### config.mk
export PLATFORM = asap7
export DESIGN_NAME = clock_gen_seq
export DESIGN_NICKNAME = d
export VERILOG_FILES = /design/src/rtl/clock_gen_seq.sv
export SDC_FILE = /design/constraint.sdc
export NUM_CORES = 1
export LEC_CHECK = 0
export BUFFER_PORTS_ARGS = -buffer_cell BUFx2_ASAP7_75t_R
export CORE_ASPECT_RATIO = 0.9
export CORE_UTILIZATION = 55
export CORNER = BC
export CTS_CLUSTER_SIZE = 20
export DETAILED_ROUTE_END_ITERATION = 8
export PLACE_DENSITY_LB_ADDON = 0.3
export REMOVE_ABC_BUFFERS = 1
export SYNTH_ARGS = -nofsm -noshare
export SYNTH_HDL_FRONTEND = slang
export SYNTH_SLANG_ARGS = --single-unit
### constraint.sdc
# times in ps, capacitances in fF
create_clock -name CLK -period 508 [get_ports CLK]
set_input_delay 76.2 -clock CLK [delete_from_list [all_inputs] [get_ports CLK]]
set_output_delay 76.2 -clock CLK [all_outputs]
set_load 3 [all_outputs]
### src/rtl/clock_gen_seq.sv
// ---------------------------------------------------------------------------
// clock_gen_seq
//
// Purpose:
//   Generates NUM_CH derived clock-enable channels from a single clock. Each
//   channel has a programmable divide value D. While running, the channel
//   produces a one-cycle enable pulse every D+1 cycles and a square wave that
//   toggles on each pulse. A lock sequencer (COUNT -> HOLD -> RUN) waits
//   LOCK_CYCLES cycles, raises locked, holds the downstream reset for
//   RST_HOLD more cycles and then lets the channels run. Every accepted
//   configuration write to a valid channel restarts that sequence.
//
// Optional feature:
//   Defining CLOCK_GEN_SEQ_PHASE_EN adds the cfg_phase input and a per-channel
//   phase register. A channel's counter then starts at min(phase, D) instead
//   of 0.
//
// Ports:
//   CLK        in   sole clock, rising edge
//   RST        in   asynchronous active-high reset
//   cfg_valid  in   configuration write request
//   cfg_ready  out  write can be accepted (high whenever RST is low)
//   cfg_ch     in   target channel index
//   cfg_div    in   new divide value D (period D+1 cycles)
//   cfg_phase  in   phase offset P (only with CLOCK_GEN_SEQ_PHASE_EN)
//   clk_en     out  per-channel single-cycle enable pulse
//   clk_tog    out  per-channel divided square wave
//   locked     out  divider configuration is stable
//   rst_out    out  active-high reset for downstream logic
// ---------------------------------------------------------------------------
module clock_gen_seq #(
  parameter int NUM_CH      = 2,
  parameter int DIV_WIDTH   = 8,
  parameter int DEFAULT_DIV = 1,
  parameter int LOCK_CYCLES = 16,
  parameter int RST_HOLD    = 4,
  localparam int CH_W       = (NUM_CH > 1) ? $clog2(NUM_CH) : 1
) (
  input  logic                 CLK,
  input  logic                 RST,
  input  logic                 cfg_valid,
  output logic                 cfg_ready,
  input  logic [CH_W-1:0]      cfg_ch,
  input  logic [DIV_WIDTH-1:0] cfg_div,
`ifdef CLOCK_GEN_SEQ_PHASE_EN
  input  logic [DIV_WIDTH-1:0] cfg_phase,
`endif
  output logic [NUM_CH-1:0]    clk_en,
  output logic [NUM_CH-1:0]    clk_tog,
  output logic                 locked,
  output logic                 rst_out
);

  localparam logic [1:0] ST_COUNT = 2'd0;
  localparam logic [1:0] ST_HOLD  = 2'd1;
  localparam logic [1:0] ST_RUN   = 2'd2;

  // One counter serves both COUNT and HOLD, so it is sized for the longer.
  localparam int LC_MAX = (LOCK_CYCLES > RST_HOLD) ? LOCK_CYCLES : RST_HOLD;
  localparam int LC_W   = $clog2(LC_MAX + 1);
  localparam logic [LC_W-1:0] LOCK_LAST = LC_W'(LOCK_CYCLES - 1);
  localparam logic [LC_W-1:0] HOLD_LAST = LC_W'(RST_HOLD - 1);

  logic [1:0]           state_q, state_d;
  logic [LC_W-1:0]      lockCnt_q, lockCnt_d;
  logic [DIV_WIDTH-1:0] div_q [NUM_CH];
  logic [DIV_WIDTH-1:0] div_d [NUM_CH];
  logic [DIV_WIDTH-1:0] cnt_q [NUM_CH];
  logic [DIV_WIDTH-1:0] cnt_d [NUM_CH];
  logic [DIV_WIDTH-1:0] startVal [NUM_CH];
  logic [NUM_CH-1:0]    tog_q, tog_d;
`ifdef CLOCK_GEN_SEQ_PHASE_EN
  logic [DIV_WIDTH-1:0] phase_q [NUM_CH];
  logic [DIV_WIDTH-1:0] phase_d [NUM_CH];
`endif

  logic              accept;
  logic              restart;
  logic              running;
  logic [NUM_CH-1:0] chSel;

  assign cfg_ready = ~RST;
  assign accept    = cfg_valid & cfg_ready;
  assign running   = (state_q == ST_RUN);
  assign locked    = (state_q == ST_HOLD) || (state_q == ST_RUN);
  assign rst_out   = ~running;
  assign clk_tog   = tog_q;

  // Decode the write target. An out-of-range index matches no channel, so
  // the handshake still completes but nothing changes and nothing restarts.
  always_comb begin
    chSel = '0;
    for (int i = 0; i < NUM_CH; i++) begin
      chSel[i] = accept && (cfg_ch == CH_W'(i));
    end
    restart = |chSel;
  end

  // Lock sequencer: COUNT for LOCK_CYCLES, HOLD for RST_HOLD, then RUN.
  // A valid configuration write sends it back to the start from any state.
  always_comb begin
    state_d   = state_q;
    lockCnt_d = lockCnt_q;
    case (state_q)
      ST_COUNT: begin
        if (lockCnt_q == LOCK_LAST) begin
          state_d   = ST_HOLD;
          lockCnt_d = '0;
        end else begin
          lockCnt_d = lockCnt_q + LC_W'(1);
        end
      end
      ST_HOLD: begin
        if (lockCnt_q == HOLD_LAST) begin
          state_d   = ST_RUN;
          lockCnt_d = '0;
        end else begin
          lockCnt_d = lockCnt_q + LC_W'(1);
        end
      end
      ST_RUN: begin
        lockCnt_d = '0;
      end
      default: begin
        state_d   = ST_COUNT;
        lockCnt_d = '0;
      end
    endcase
    if (restart) begin
      state_d   = ST_COUNT;
      lockCnt_d = '0;
    end
  end

  // Per-channel configuration registers and the counter start value. The
  // start value is taken from the next-cycle configuration so a counter
  // parked outside RUN already sits at its new start after a write.
  always_comb begin
    for (int i = 0; i < NUM_CH; i++) begin
      div_d[i] = chSel[i] ? cfg_div : div_q[i];
`ifdef CLOCK_GEN_SEQ_PHASE_EN
      phase_d[i]  = chSel[i] ? cfg_phase : phase_q[i];
      startVal[i] = (phase_d[i] < div_d[i]) ? phase_d[i] : div_d[i];
`else
      startVal[i] = '0;
`endif
    end
  end

  // Enable pulse is combinational on the terminal count and only in RUN.
  always_comb begin
    clk_en = '0;
    for (int i = 0; i < NUM_CH; i++) begin
      clk_en[i] = running && (cnt_q[i] == div_q[i]);
    end
  end

  // Channel counters run only while RUN persists; any other cycle (including
  // the one that captures a restart) parks the counter and clears the toggle.
  always_comb begin
    tog_d = '0;
    for (int i = 0; i < NUM_CH; i++) begin
      if (running && !restart) begin
        cnt_d[i] = clk_en[i] ? '0 : cnt_q[i] + DIV_WIDTH'(1);
        tog_d[i] = tog_q[i] ^ clk_en[i];
      end else begin
        cnt_d[i] = startVal[i];
        tog_d[i] = 1'b0;
      end
    end
  end

  // State registers with asynchronous reset back to the COUNT start point.
  always_ff @(posedge CLK or posedge RST) begin
    if (RST) begin
      state_q   <= ST_COUNT;
      lockCnt_q <= '0;
      tog_q     <= '0;
      for (int i = 0; i < NUM_CH; i++) begin
        div_q[i] <= DIV_WIDTH'(DEFAULT_DIV);
        cnt_q[i] <= '0;
`ifdef CLOCK_GEN_SEQ_PHASE_EN
        phase_q[i] <= '0;
`endif
      end
    end else begin
      state_q   <= state_d;
      lockCnt_q <= lockCnt_d;
      tog_q     <= tog_d;
      for (int i = 0; i < NUM_CH; i++) begin
        div_q[i] <= div_d[i];
        cnt_q[i] <= cnt_d[i];
`ifdef CLOCK_GEN_SEQ_PHASE_EN
        phase_q[i] <= phase_d[i];
`endif
      end
    end
  end

endmodule

; ---- Word level (Yosys, flattened, before mapping)
; Cells that the tools add are included.
[op_classes]
addsub = 3
n_eq_ne = 9
n_mux = 14
bitwise = 6
n_reduce_logical = 10
[ops]
columns = cell, count
row1 = $mux W8, 4
row2 = $add A8 B1 Y8 const B, 2
row3 = $eq A8 B8 Y1, 2
row4 = $mux W5, 3
row5 = $pmux W5 S2, 1
row6 = $mux W2, 3
row7 = $pmux W2 S3, 1
row8 = $add A5 B1 Y5 const B, 1
row9 = $eq A5 B2 Y1 const B, 1
row10 = $eq A5 B4 Y1 const B, 1
row11 = $logic_and A1 B1 Y1, 5
row12 = $ne A3 B2 Y1 const B, 1
row13 = $ne A3 B3 Y1 const B, 1
row14 = $not A1 Y1, 3
row15 = $reduce_and A3 Y1, 1
row16 = $eq A2 B1 Y1 const B, 1
row17 = $eq A2 B2 Y1 const B, 1
row18 = $logic_not A2 Y1, 1
row19 = $mux W1, 2
row20 = $ne A2 B2 Y1 const B, 1
row21 = $reduce_or A2 Y1, 1
row22 = $xor A1 B1 Y1, 2
row23 = $and A1 B1 Y1, 1
row24 = $logic_not A1 Y1, 1
row25 = $logic_or A1 B1 Y1, 1
[totals]
reg_bits = 41
in_bits = 12
out_inout_bits = 7

; ---- Logic depth before layout (Yosys ltp)
; Gate-level depths: netlist (run 1).
[logic_depth]
word_depth = 7
mapped_depth = 7
depth_no_buf = 5

; ---- Least setup slack after synthesis (run 1)
; Ideal clock, no wire load.
[synth_timing]
kind = input to register
startpoint = in RST
endpoint = reg div_q[14] (netlist bit)
t_arrival_ps = 250.9
t_required_ps = 493.4
setup_slack_ps = 242.4
cell_stages = 6
n_path_buf = 2
cell_sequence = INVx2 NAND2x1 OR2x2 BUFx3 BUFx3 OA21x2
[synth_via]
elab_chain_len = 3
[synth_lines]
columns = item, line
row1 = "start, declared", 40  ; input logic RST,
row2 = $not A1 Y1, 82  ; assign cfg_ready = ~RST;
row3 = $and A1 B1 Y1, 83  ; assign accept = cfg_valid & cfg_ready;
row4 = $logic_and A1 B1 Y1, 94  ; chSel[i] = accept && (cfg_ch == CH_W'(i));
row5 = "end signal, assigned by index", 180  ; div_q[i] <= DIV_WIDTH'(DEFAULT_DIV);
row6 = "end signal, assigned by index", 191  ; div_q[i] <= div_d[i];
row7 = "end, declared", 66  ; logic [DIV_WIDTH-1:0] div_q [NUM_CH];
; No other way between the ends.
; A chain may end at the register's enable or synchronous reset.

; ---- Final worst setup path (run 1)
[layout_timing]
startpoint = reg cnt_q[12] (netlist bit)
endpoint = out clk_en[0]
[layout_via]
elab_chain_len = 2
[layout_lines]
columns = item, line
row1 = "start, declared", 68  ; logic [DIV_WIDTH-1:0] cnt_q [NUM_CH];
row2 = "start signal, assigned by index", 192  ; cnt_q[i] <= cnt_d[i];
row3 = $eq A8 B8 Y1, 154  ; clk_en[i] = running && (cnt_q[i] == div_q[i]);
row4 = $logic_and A1 B1 Y1, 154
row5 = "end, declared", 48  ; output logic [NUM_CH-1:0] clk_en,
; No other way between the ends.

==> results of run 1 <==
-- state kept, by name, summed over array words and instances (netlist names) --
signal / cells
div_q: 16
cnt_q: 16
state_q: 2
clk_tog: 2
lockCnt_q: 5
-- power groups by stage --
stage          sequential, mW  combinational [mW]  clock [mW]
2_1_floorplan           0.120              0.0515           0
3_3_place_gp            0.123              0.0566           0
3_5_place_dp            0.123              0.0570           0
4_1_cts                 0.120              0.0572      0.0672
5_1_grt                 0.121              0.0598      0.0709
6_report                0.120              0.0573      0.0667
-- cells in the mapped netlist (4+ instances only) --
cell type	count
AND3x1	15
OR2x2	4
AND4x1	5
DFFASRHQNx1	41
XNOR2x2	9
NAND2x1	27
AND3x2	5
AND2x2	7
NOR2x1	7
XOR2x2	12
OR3x1	8
OA21x2	21
INVx1	12
BUFx3	5
-- logic make-up after synthesis --
logic type	after synthesis	share of synthesized area
other	1	0.001376
buffers and inverters	22	0.04633
AND/OR/NAND/NOR	85	0.2486
XOR/XNOR	22	0.1115
flip-flops	41	0.4890
AO/OA/AOI/OAI	29	0.1032
-- cell type report --
| type | instances | area [µm²] | area share |
|---|---|---|---|
| Clock buffer | 6 | 0.5978 | 0.01650 |
| Clock inverter | 1 | 0.07290 | 0.002012 |
| Inverter | 14 | 0.6707 | 0.01851 |
| Multi-Input combinational cell | 136 | 14.73 | 0.4064 |
| Sequential cell | 41 | 15.54 | 0.4290 |
| Tap cell | 52 | 1.516 | 0.04185 |
| Tie cell | 41 | 1.793 | 0.04950 |
| Timing Repair Buffer | 18 | 1.312 | 0.03622 |
-- worst max-delay path by stage --
stage,startpoint,endpoint,slack [ps],cells past startpoint
after global routing,cnt_q[10],clk_en[0],214,6
final,cnt_q[12],clk_en[0],222,6
after detailed placement,RST,div_q[7],225,5
after global placement,RST,div_q[7],226,5
after CTS,cnt_q[10],clk_en[0],221,6
after floorplan,RST,div_q[0],258,4
-- per-stage QoR --
| stage | power [mW] | utilization |
|---|---|---|
| after global routing | 0.2516 | 0.6502 |
| after global placement | 0.1791 | 0.6381 |
| after CTS | 0.2443 | 0.6502 |
| final | 0.2439 | 0.6502 |
| after floorplan | 0.1718 | - |
| after detailed placement | 0.1797 | 0.6381 |
-- critical path, cell delays in order (launching register included) --
cell and delay, ps:
DFFASRHQNx1 56, XOR2x2 26, OR3x1 23, INVx1 6
OA211x2 19, AND4x1 23, BUFx2 17
-- per-layer routing --
metal	vias to the layer above	share of wire	wire length (µm)	track usage
M3	106	0.46	224	0.1225
M1	730	-	-	-
M5	0	0.019	9	0.01857
M4	15	0.10	51	0.02449
M2	1074	0.41	200	0.1767
M6	0	0	0	0
M7	-	0	0	0
==> run metrics, run 1 <==
Placed Area=approximately 36 µm²; Clk Latency, worst-skew pair=40 ps; routed len/inst=about 1.6 µm; Resize count post-CTS=0; DP HPWL=~360 µm; Die Y=roughly 9.2 µm; Synth top area share=0.4890; non-filler cells, final=~300; hold_sp=cfg_div[2]; fin crit share=0.5625; normalized max-slew margin=0.5542; final hold violations=0; Initial Util=0.5704; Layout Nets=269; clk_skew=between 4 and 5 ps; CTS clk-pin slew, worst paths=about 27 ps; Mapped Cells=200; Synth-to-Final Area Change=13.99%; vias in the first global route=about 1800; final WL=486 µm; worst path required time=between 400 and 500 ps; leakage power=between 15 and 20 nW; Ant. Diodes=0; Root Driver=BUFx2; GRT overflow=0; R2R Path Start=cnt_q[8]; pre-CTS setup slack=roughly 230 ps; Cell Area, Synth=around 32 µm²; internal power=166.1 µW; R2R depth=5; vias post-DR=just under 2000; VDD IR max=0.001730 V; 1st-iter DRT viols=42; critical path startpoint category=flip-flop; TritonRoute pass-1 iters=3; Psw=approximately 78 µW; share of cells above drive strength 1=0.3580; Synth Register Bits=41; CTS buffer count=5; global-route wire length before repair=between 800 and 900 µm; pins over their slew limit=0; vias per cell=~6.2; r2r setup slk=between 200 and 300 ps; num rows=26; Final WS setup=222.3 ps; Filler Cells Inserted=310; Ys Warns=1; Cell Pwr Density=~6700 nW/µm²; largest cells by area after synthesis=DFFASRHQNx1, NAND2x1, OA21x2, XOR2x2, XNOR2x2; crit path DAT=between 200 and 250 ps; Seq/Total Area, Yosys=0.4890; global-route usage over all layers=0.06936; RSZ-0062 raised after global routing=no; Min Clock Period, post-route=~290 ps; Synth area leader=DFFASRHQNx1; Switching Share=0.3189; sequential share of power=0.492; DRC viols=0; # H-tree levels=2; cts hold-fix bufs=0; # setup viols final=0; DRT antenna net count=0; hold slack=48.95 ps; combinational share of power=0.235; status=completed; most frequent cells in the layout=DFFASRHQNx1, TIEHIx1, NAND2x1, BUFx2, OA21x2; crit path max fanout=4; port buffer count=18; Clk pwr share=0.274; Bufs on Longest Clock Path=2; max cap viols=0; fraction of registers with async set/reset=1.000; FF-to-FF End=cnt_q[15]; pin count of the biggest net entering global routing=44; CTS tree=built; Unique masters post-synth=32; Synth Flop Type=DFFASRHQNx1; core box area=between 50 and 60 µm²; RePlAce Congestion=about 0.52; Critical Path End Type=output port; postcts setup bufs=0; Fmax=3.500 GHz; Least-Margin Pin Slew=142.7 ps; Min-Delay Path Class=in -> reg; post-route cell area=between 30 and 40 µm²; Die Area=between 90 and 100 µm²; Fin Setup TNS=0 ps; # IOs=19; placed cell count=302; clk sinks=around 40; Hold EP=div_q[10]; WS Path Type=reg -> out; mean post-synth cell area=between 0.15 and 0.2 µm²; Die W=between 10 and 15 µm; hold depth=2
No activity file was read; power rests on OpenSTA's default activity.
==> run 2, diff against run 1 <==
ABC_AREA = 1   (was not set)
clock period = 300 ps   (was 508 ps; I/O delays follow)
==> run 2 against run 1 <==
Compared with the run above:
- count of clock-buffer cells in the layout is 2 higher
- utilization is 1.2 points higher
- sequential power is 63% higher
- worst hold slack worse by 31 ps
- via count is 9.9% higher
- synthesized cell count is 20% higher
- clock power is 110% higher
- largest power group unchanged
- highest routed layer unchanged
==> run metrics, run 2 <==
status=completed (unchanged); max cap viols=0 (unchanged); worst path required time=255 ps (was 432 ps); # H-tree levels=2 (unchanged); Placed Area=39.48 µm² (was 35.56 µm²); Die Area=100.4 µm² (was 92.24 µm²); cts hold-fix bufs=0 (unchanged); # IOs=19 (unchanged); num rows=27 (was 26); mean post-synth cell area=0.1473 µm² (was 0.1589 µm²); DR WL M4=48 µm (was 51 µm); fin crit share=0.8049; largest cells by area after synthesis=DFFASRHQNx1, NOR2x1, NAND2x1, XOR2x2, XNOR2x2 (was DFFASRHQNx1, NAND2x1, OA21x2, XOR2x2, XNOR2x2); Fmax=roughly 4.1 GHz; postcts setup bufs=0 (unchanged); CTS buffer count=5 (unchanged); DRC viols=0 (unchanged); VDD IR max=0.003994 V (was 0.001730 V); DP HPWL=399.2 µm (was 364.6 µm); Mapped Cells=240 (was 200); Least-Margin Pin Slew=92.79 ps (was 142.7 ps); clk_skew=3.966 ps (was 4.026 ps); Final Util=0.6626 (was 0.6502); Unique masters post-synth=28 (was 32); CTS clk-pin slew, worst paths=29 ps (was 27 ps); Initial Util=0.5792 (was 0.5704); Die W=10.45 µm (was 10.01 µm); port buffer count=18 (unchanged); FF-to-FF End=cnt_q[6] (was cnt_q[15]); R2R depth=6 (was 5); Min-Delay Path Class=in -> reg (unchanged); RePlAce Congestion=0.5308 (was 0.5198); fraction of registers with async set/reset=1.000 (unchanged); clk sinks=41 (unchanged); crit path DAT=196 ps (was 210 ps); global-route usage over all layers=0.06736 (was 0.06936); DR WL M3=243 µm (was 224 µm); non-filler cells, final=355 (was 309); Ys Warns=1 (unchanged); Clk Latency, worst-skew pair=40 ps (about the same); Resize count post-CTS=0 (unchanged); Layout Nets=312 (was 269); top sig layer=M5 (unchanged); 1st-iter DRT viols=47 (was 42); Min Clock Period, post-route=241.5 ps; pin count of the biggest net entering global routing=43 (was 44); Synth area leader=DFFASRHQNx1 (unchanged); normalized max-slew margin=0.7100 (was 0.5542); Fin Setup TNS=0 ps (unchanged); hold_sp=cfg_div[0] (was cfg_div[2]); Cell Area, Synth=35.34 µm² (was 31.78 µm²); Synth top area share=0.4398 (was 0.4890); Synth Register Bits=41 (unchanged); vias per cell=5.958 (was 6.230); Cell Pwr Density=11280 nW/µm² (was 6731 nW/µm²); Seq/Total Area, Yosys=0.4398 (was 0.4890); DRT antenna net count=0 (unchanged); Die Y=9.604 µm (was 9.212 µm); Ant. Diodes=0 (unchanged); core box area=61.02 µm² (was 55.72 µm²); R2R Path Start=cnt_q[2] (was cnt_q[8]); Bufs on Longest Clock Path=2 (unchanged); vias in the first global route=1951 (was 1753); final hold violations=0 (unchanged); # setup viols final=0 (unchanged); RSZ-0062 raised after global routing=no (unchanged); GRT overflow=0 (unchanged); most frequent cell after synthesis=DFFASRHQNx1 (unchanged); final WL=515 µm (was 486 µm); M2 WL=216 µm (was 200 µm); vias post-DR=2115 (was 1925); crit path max fanout=6 (was 4); Post-synth top cells=DFFASRHQNx1, NOR2x1, NAND2x1 (was DFFASRHQNx1, NAND2x1, OA21x2); CTS tree=built (unchanged); Hold EP=div_q[0] (was div_q[10]); global-route wire length before repair=866 µm (was 819 µm); Pwr Total=455.9 µW (was 243.9 µW); TritonRoute pass-1 iters=2 (was 3); hold depth=2 (unchanged); Synth Flop Type=DFFASRHQNx1 (unchanged); critical path startpoint category=flip-flop (unchanged); r2r setup slk=105 ps (was 299 ps); share of cells above drive strength 1=0.2691 (was 0.3580); WS Path Type=reg -> out (unchanged); Synth-to-Final Area Change=14.40% (was 13.99%); placed cell count=347 (was 302); pins over their slew limit=0 (unchanged); leakage power=19.55 nW (was 17.56 nW); largest registers=cnt_q: 16 flops, div_q: 16 flops, lockCnt_q: 5 flops (unchanged); Root Driver=BUFx2 (unchanged); post-route cell area=40.43 µm² (was 36.23 µm²); most frequent cells in the layout=DFFASRHQNx1, TIEHIx1, NOR2x1, NAND2x1, INVx1 (was DFFASRHQNx1, TIEHIx1, NAND2x1, BUFx2, OA21x2); Critical Path End Type=output port (unchanged); routed len/inst=1.451 µm (was 1.573 µm)
## run 2: changes by cell type in the layout (fill, tap and decap cells not counted), moves of 4 or more
| cell | delta |
|---|---|
| AND3x2 | -4 |
| NOR2x1 | +33 |
| INVx1 | +13 |
| AO21x1 | +6 |
| AND3x1 | -9 |
| NAND2x1 | +6 |
| AND4x1 | -4 |
| OR3x1 | -8 |
| NAND3x1 | +5 |
| OA21x2 | -7 |
## run 2: cells by family after synthesis
logic type | Yosys count | synth area share
simple gates | 99 | 0.2628
flops | 41 | 0.4398
buf+inv | 35 | 0.05404
compound gates | 33 | 0.09901
xor+xnor | 31 | 0.1432
other cells | 1 | 0.001238
## run 2: area by class of cell
| cell class | instances | area, µm² |
|---|---|---|
| Tie cell | 41 | 1.793 |
| Timing Repair Buffer | 19 | 1.400 |
| Fill cell | 325 | 20.59 |
| Sequential cell | 41 | 15.54 |
| Inverter | 29 | 1.327 |
| Tap cell | 54 | 1.575 |
| Multi-Input combinational cell | 163 | 17.85 |
| Clock buffer | 8 | 0.9477 |
## run 2: how the worst max path moves through the flow
stage               start         to  cells after the start
2_1_floorplan         RST   cnt_q[7]                      6
3_3_place_gp   state_q[0]  clk_en[1]                      6
3_5_place_dp   state_q[0]  clk_en[1]                      6
4_1_cts        state_q[0]  clk_en[1]                      6
5_1_grt        state_q[0]  clk_en[1]                      6
6_report       state_q[0]  clk_en[1]                      6
## run 2: critical path: stages, from the launching register on
cell and delay, ps:
DFFASRHQNx1 54, INVx2 14, NOR2x2 16, INVx1 14, OR4x1 33, NOR2x1 8
BUFx2 17
## run 2: power by group
part	leakage [nW]	internal, mW	switching, mW	total, mW
Clock	0.750	0.0751	0.0663	0.141
Sequential	4.49	0.173	0.0226	0.196
Combinational	14.3	0.0619	0.0566	0.119
## run 2: layer usage
layer / global-route usage / vias to the layer above
M1: - / 811
M2: 0.1611 / 1195
M3: 0.1324 / 99
M4: 0.02088 / 10
M5: 0.01386 / 0
M6: 0 / 0
M7: 0 / -
## run 2: stage by stage
step / setup WS [ps] / hold WS (ps)
global route: 50.38 / 16.12
global placement: 106.1 / 49.51
CTS: 57.71 / 18.22
floorplan: 77.08 / 48.24
finish: 58.54 / 18.31
detailed placement: 103.6 / 50.00
==> run 3, diff against run 2 <==
clock period = 230 ps   (was 300 ps; I/O delays follow)
==> run 3 against run 2 <==
Compared with the run above:
- sequential share of layout area fell by 0.18 points
- register-to-register slack got worse by 66 ps
- design area increased by 0.47%
- combinational power grew 31%
- sequential cell count unchanged
- count of clock-buffer cells in the layout decreased by 1
- critical path depth is the same
- power grew 19%
- non-clock buffer count is 6 higher
- utilization grew 0.31 points
- final cell count is 1.7% higher
- critical path type unchanged
- critical endpoint unchanged
- largest cell class unchanged
==> run metrics, run 3 (synthesized netlist as in run 2, its figures left out) <==
vias in the first global route=1901 (was 1951); Clk Latency, worst-skew pair=41 ps (was 40 ps); most used cell, CP=INVx2; sequential share of power=0.470 (was 0.430); Reg area=15.54 µm² (unchanged); Fin Setup TNS=0 ps (unchanged); DRT antenna net count=0 (unchanged); TritonRoute pass-1 iters=4 (was 2); Ant. Diodes=0 (unchanged); DR WL M4=45 µm (was 48 µm); CTS tree=built (unchanged); CP max-delay cell=DFFASRHQNx1 (unchanged); internal power=351.7 µW (was 310.4 µW); DP HPWL=400.6 µm (was 399.2 µm); worst path required time=196 ps (was 255 ps); M2 WL=214 µm (was 216 µm); vias post-DR=2084 (was 2115); post-route cell area=40.62 µm² (was 40.43 µm²); Synth-to-Final Area Change=14.93% (was 14.40%); pre-CTS setup slack=42.58 ps (was 103.6 ps); Placed Area=39.48 µm² (unchanged); CTS buffer count=5 (unchanged); Bufs on Longest Clock Path=2 (unchanged); Die Y=9.604 µm (unchanged); Die W=10.45 µm (unchanged); Cell Pwr Density=13370 nW/µm² (was 11280 nW/µm²); crit path max fanout=6 (unchanged); Clk pwr share=0.243 (was 0.310); routed len/inst=1.416 µm (was 1.451 µm); leakage power=20.14 nW (was 19.55 nW); port buffer count=18 (unchanged); Root Driver=BUFx2 (unchanged); clk_skew=4.117 ps (was 3.966 ps); CTS clk-pin slew, worst paths=29 ps (about the same); Fmax=4.459 GHz; Final Util=0.6657 (was 0.6626); fin crit share=0.9751; clk sinks=41 (unchanged); area of the multi-input gates=17.85 µm² (unchanged); num rows=27 (unchanged); Switching Share=0.3525 (was 0.3191); # setup viols final=0 (unchanged); crit path DAT=190 ps (was 196 ps); global-route wire length before repair=853 µm (was 866 µm); core box area=61.02 µm² (unchanged); Critical Path End Type=output port (unchanged); status=completed (unchanged); CP peak stage delay=50 ps (was 54 ps); Die Area=100.4 µm² (unchanged); most frequent cells in the layout=DFFASRHQNx1, TIEHIx1, NOR2x1, NAND2x1, BUFx2 (was DFFASRHQNx1, TIEHIx1, NOR2x1, NAND2x1, INVx1); Filler Cells Inserted=356 (was 325); max cap viols=0 (unchanged); Psw=191.5 µW (was 145.5 µW); DR WL M3=242 µm (was 243 µm); # H-tree levels=2 (unchanged); Initial Util=0.5792 (unchanged); normalized max-slew margin=0.7135 (was 0.7100); Min Clock Period, post-route=224.3 ps; RePlAce Congestion=0.5375 (was 0.5308); Final WS setup=5.737 ps (was 58.54 ps); Layout Nets=318 (was 312); critical path startpoint category=flip-flop (unchanged); 1st-iter DRT viols=15 (was 47); pins over their slew limit=0 (unchanged); DRC viols=0 (unchanged); vias per cell=5.773 (was 5.958); global-route usage over all layers=0.06823 (was 0.06736); share of cells above drive strength 1=0.2866 (was 0.2691); combinational share of power=0.287 (was 0.260); largest registers=cnt_q: 16 flops, div_q: 16 flops, lockCnt_q: 5 flops (unchanged); final WL=511 µm (was 515 µm); WS Path Type=reg -> out (unchanged); GRT overflow=0 (unchanged); Least-Margin Pin Slew=91.66 ps (was 92.79 ps); VDD IR max=0.003704 V (was 0.003994 V); final hold violations=0 (unchanged); crit-path cells=INVx2 -> NOR2x2 -> INVx2 -> OR4x1 -> NOR2x1 -> BUFx2 (was INVx2 -> NOR2x2 -> INVx1 -> OR4x1 -> NOR2x1 -> BUFx2); # IOs=19 (unchanged); pin count of the biggest net entering global routing=43 (unchanged); Min-Delay Path Class=in -> reg (unchanged)
## run 3: path summary, 6_finish.rpt
kind | to | depth (start not counted) | slack, ps | start
max in group asynchronous | div_q[8] | 3 | 163 | RST
hold / removal | div_q[11] | 2 | 7 | cfg_div[3]
setup reg to reg | cnt_q[6] | 6 | 39 | cnt_q[2]
min in group asynchronous | div_q[2] | 3 | 20 | RST
setup / recovery | clk_en[1] | 6 | 6 | state_q[0]
hold reg to reg | div_q[10] | 2 | 51 | div_q[10]
## run 3: power by group through the flow
stage / combinational (mW) / clock [mW] / sequential, mW
floorplan: 0.138 / 0 / 0.258
global placement: 0.152 / 0 / 0.262
detailed placement: 0.154 / 0 / 0.261
CTS: 0.155 / 0.135 / 0.255
global route: 0.163 / 0.140 / 0.258
finish: 0.156 / 0.132 / 0.255
## run 3: routing by layer
metal,part of all wire,vias up,global-route usage
M6,0,0,0
M7,0,-,0
M3,0.47,89,0.1324
M1,-,823,-
M2,0.42,1157,0.1597
M4,0.088,15,0.02410
M5,0.016,0,0.01732
## run 3: per-stage QoR
stage / hold WS (ps) / instances / power (mW)
after floorplan: 39.38 / 274 / 0.3961
after global placement: 49.92 / 347 / 0.4133
after detailed placement: 49.76 / 347 / 0.4151
after CTS: 6.629 / 357 / 0.5449
after global routing: 4.755 / 361 / 0.5607
final: 7.372 / 361 / 0.5432
## run 3: what timing repair did
| action | 4_1_cts | 5_1_grt |
|---|---|---|
| hold buffers | 0 | 0 |
| setup endpoints to repair | 2 | 2 |
| pin swaps | 0 | 1 |
| setup buffers | 2 | 4 |
| hold endpoints to repair | 0 | 0 |
| cloned | 0 | 0 |
| gates resized for setup | 0 | 1 |
## run 3: final cells by class
cell class                      instances  share of cell area
Clock buffer                            7             0.01256
Clock inverter                          1            0.002154
Inverter                               29             0.03302
Multi-Input combinational cell        163              0.4393
Sequential cell                        41              0.3826
Tap cell                               54             0.03877
Tie cell                               41             0.04415
Timing Repair Buffer                   25             0.04738
## run 3: critical path, delay by kind of cell, from the launching register on
family                 cells  cell delay, ps
and+or+nand+nor            3              57
DFF                        1              50
buffers and inverters      3              40
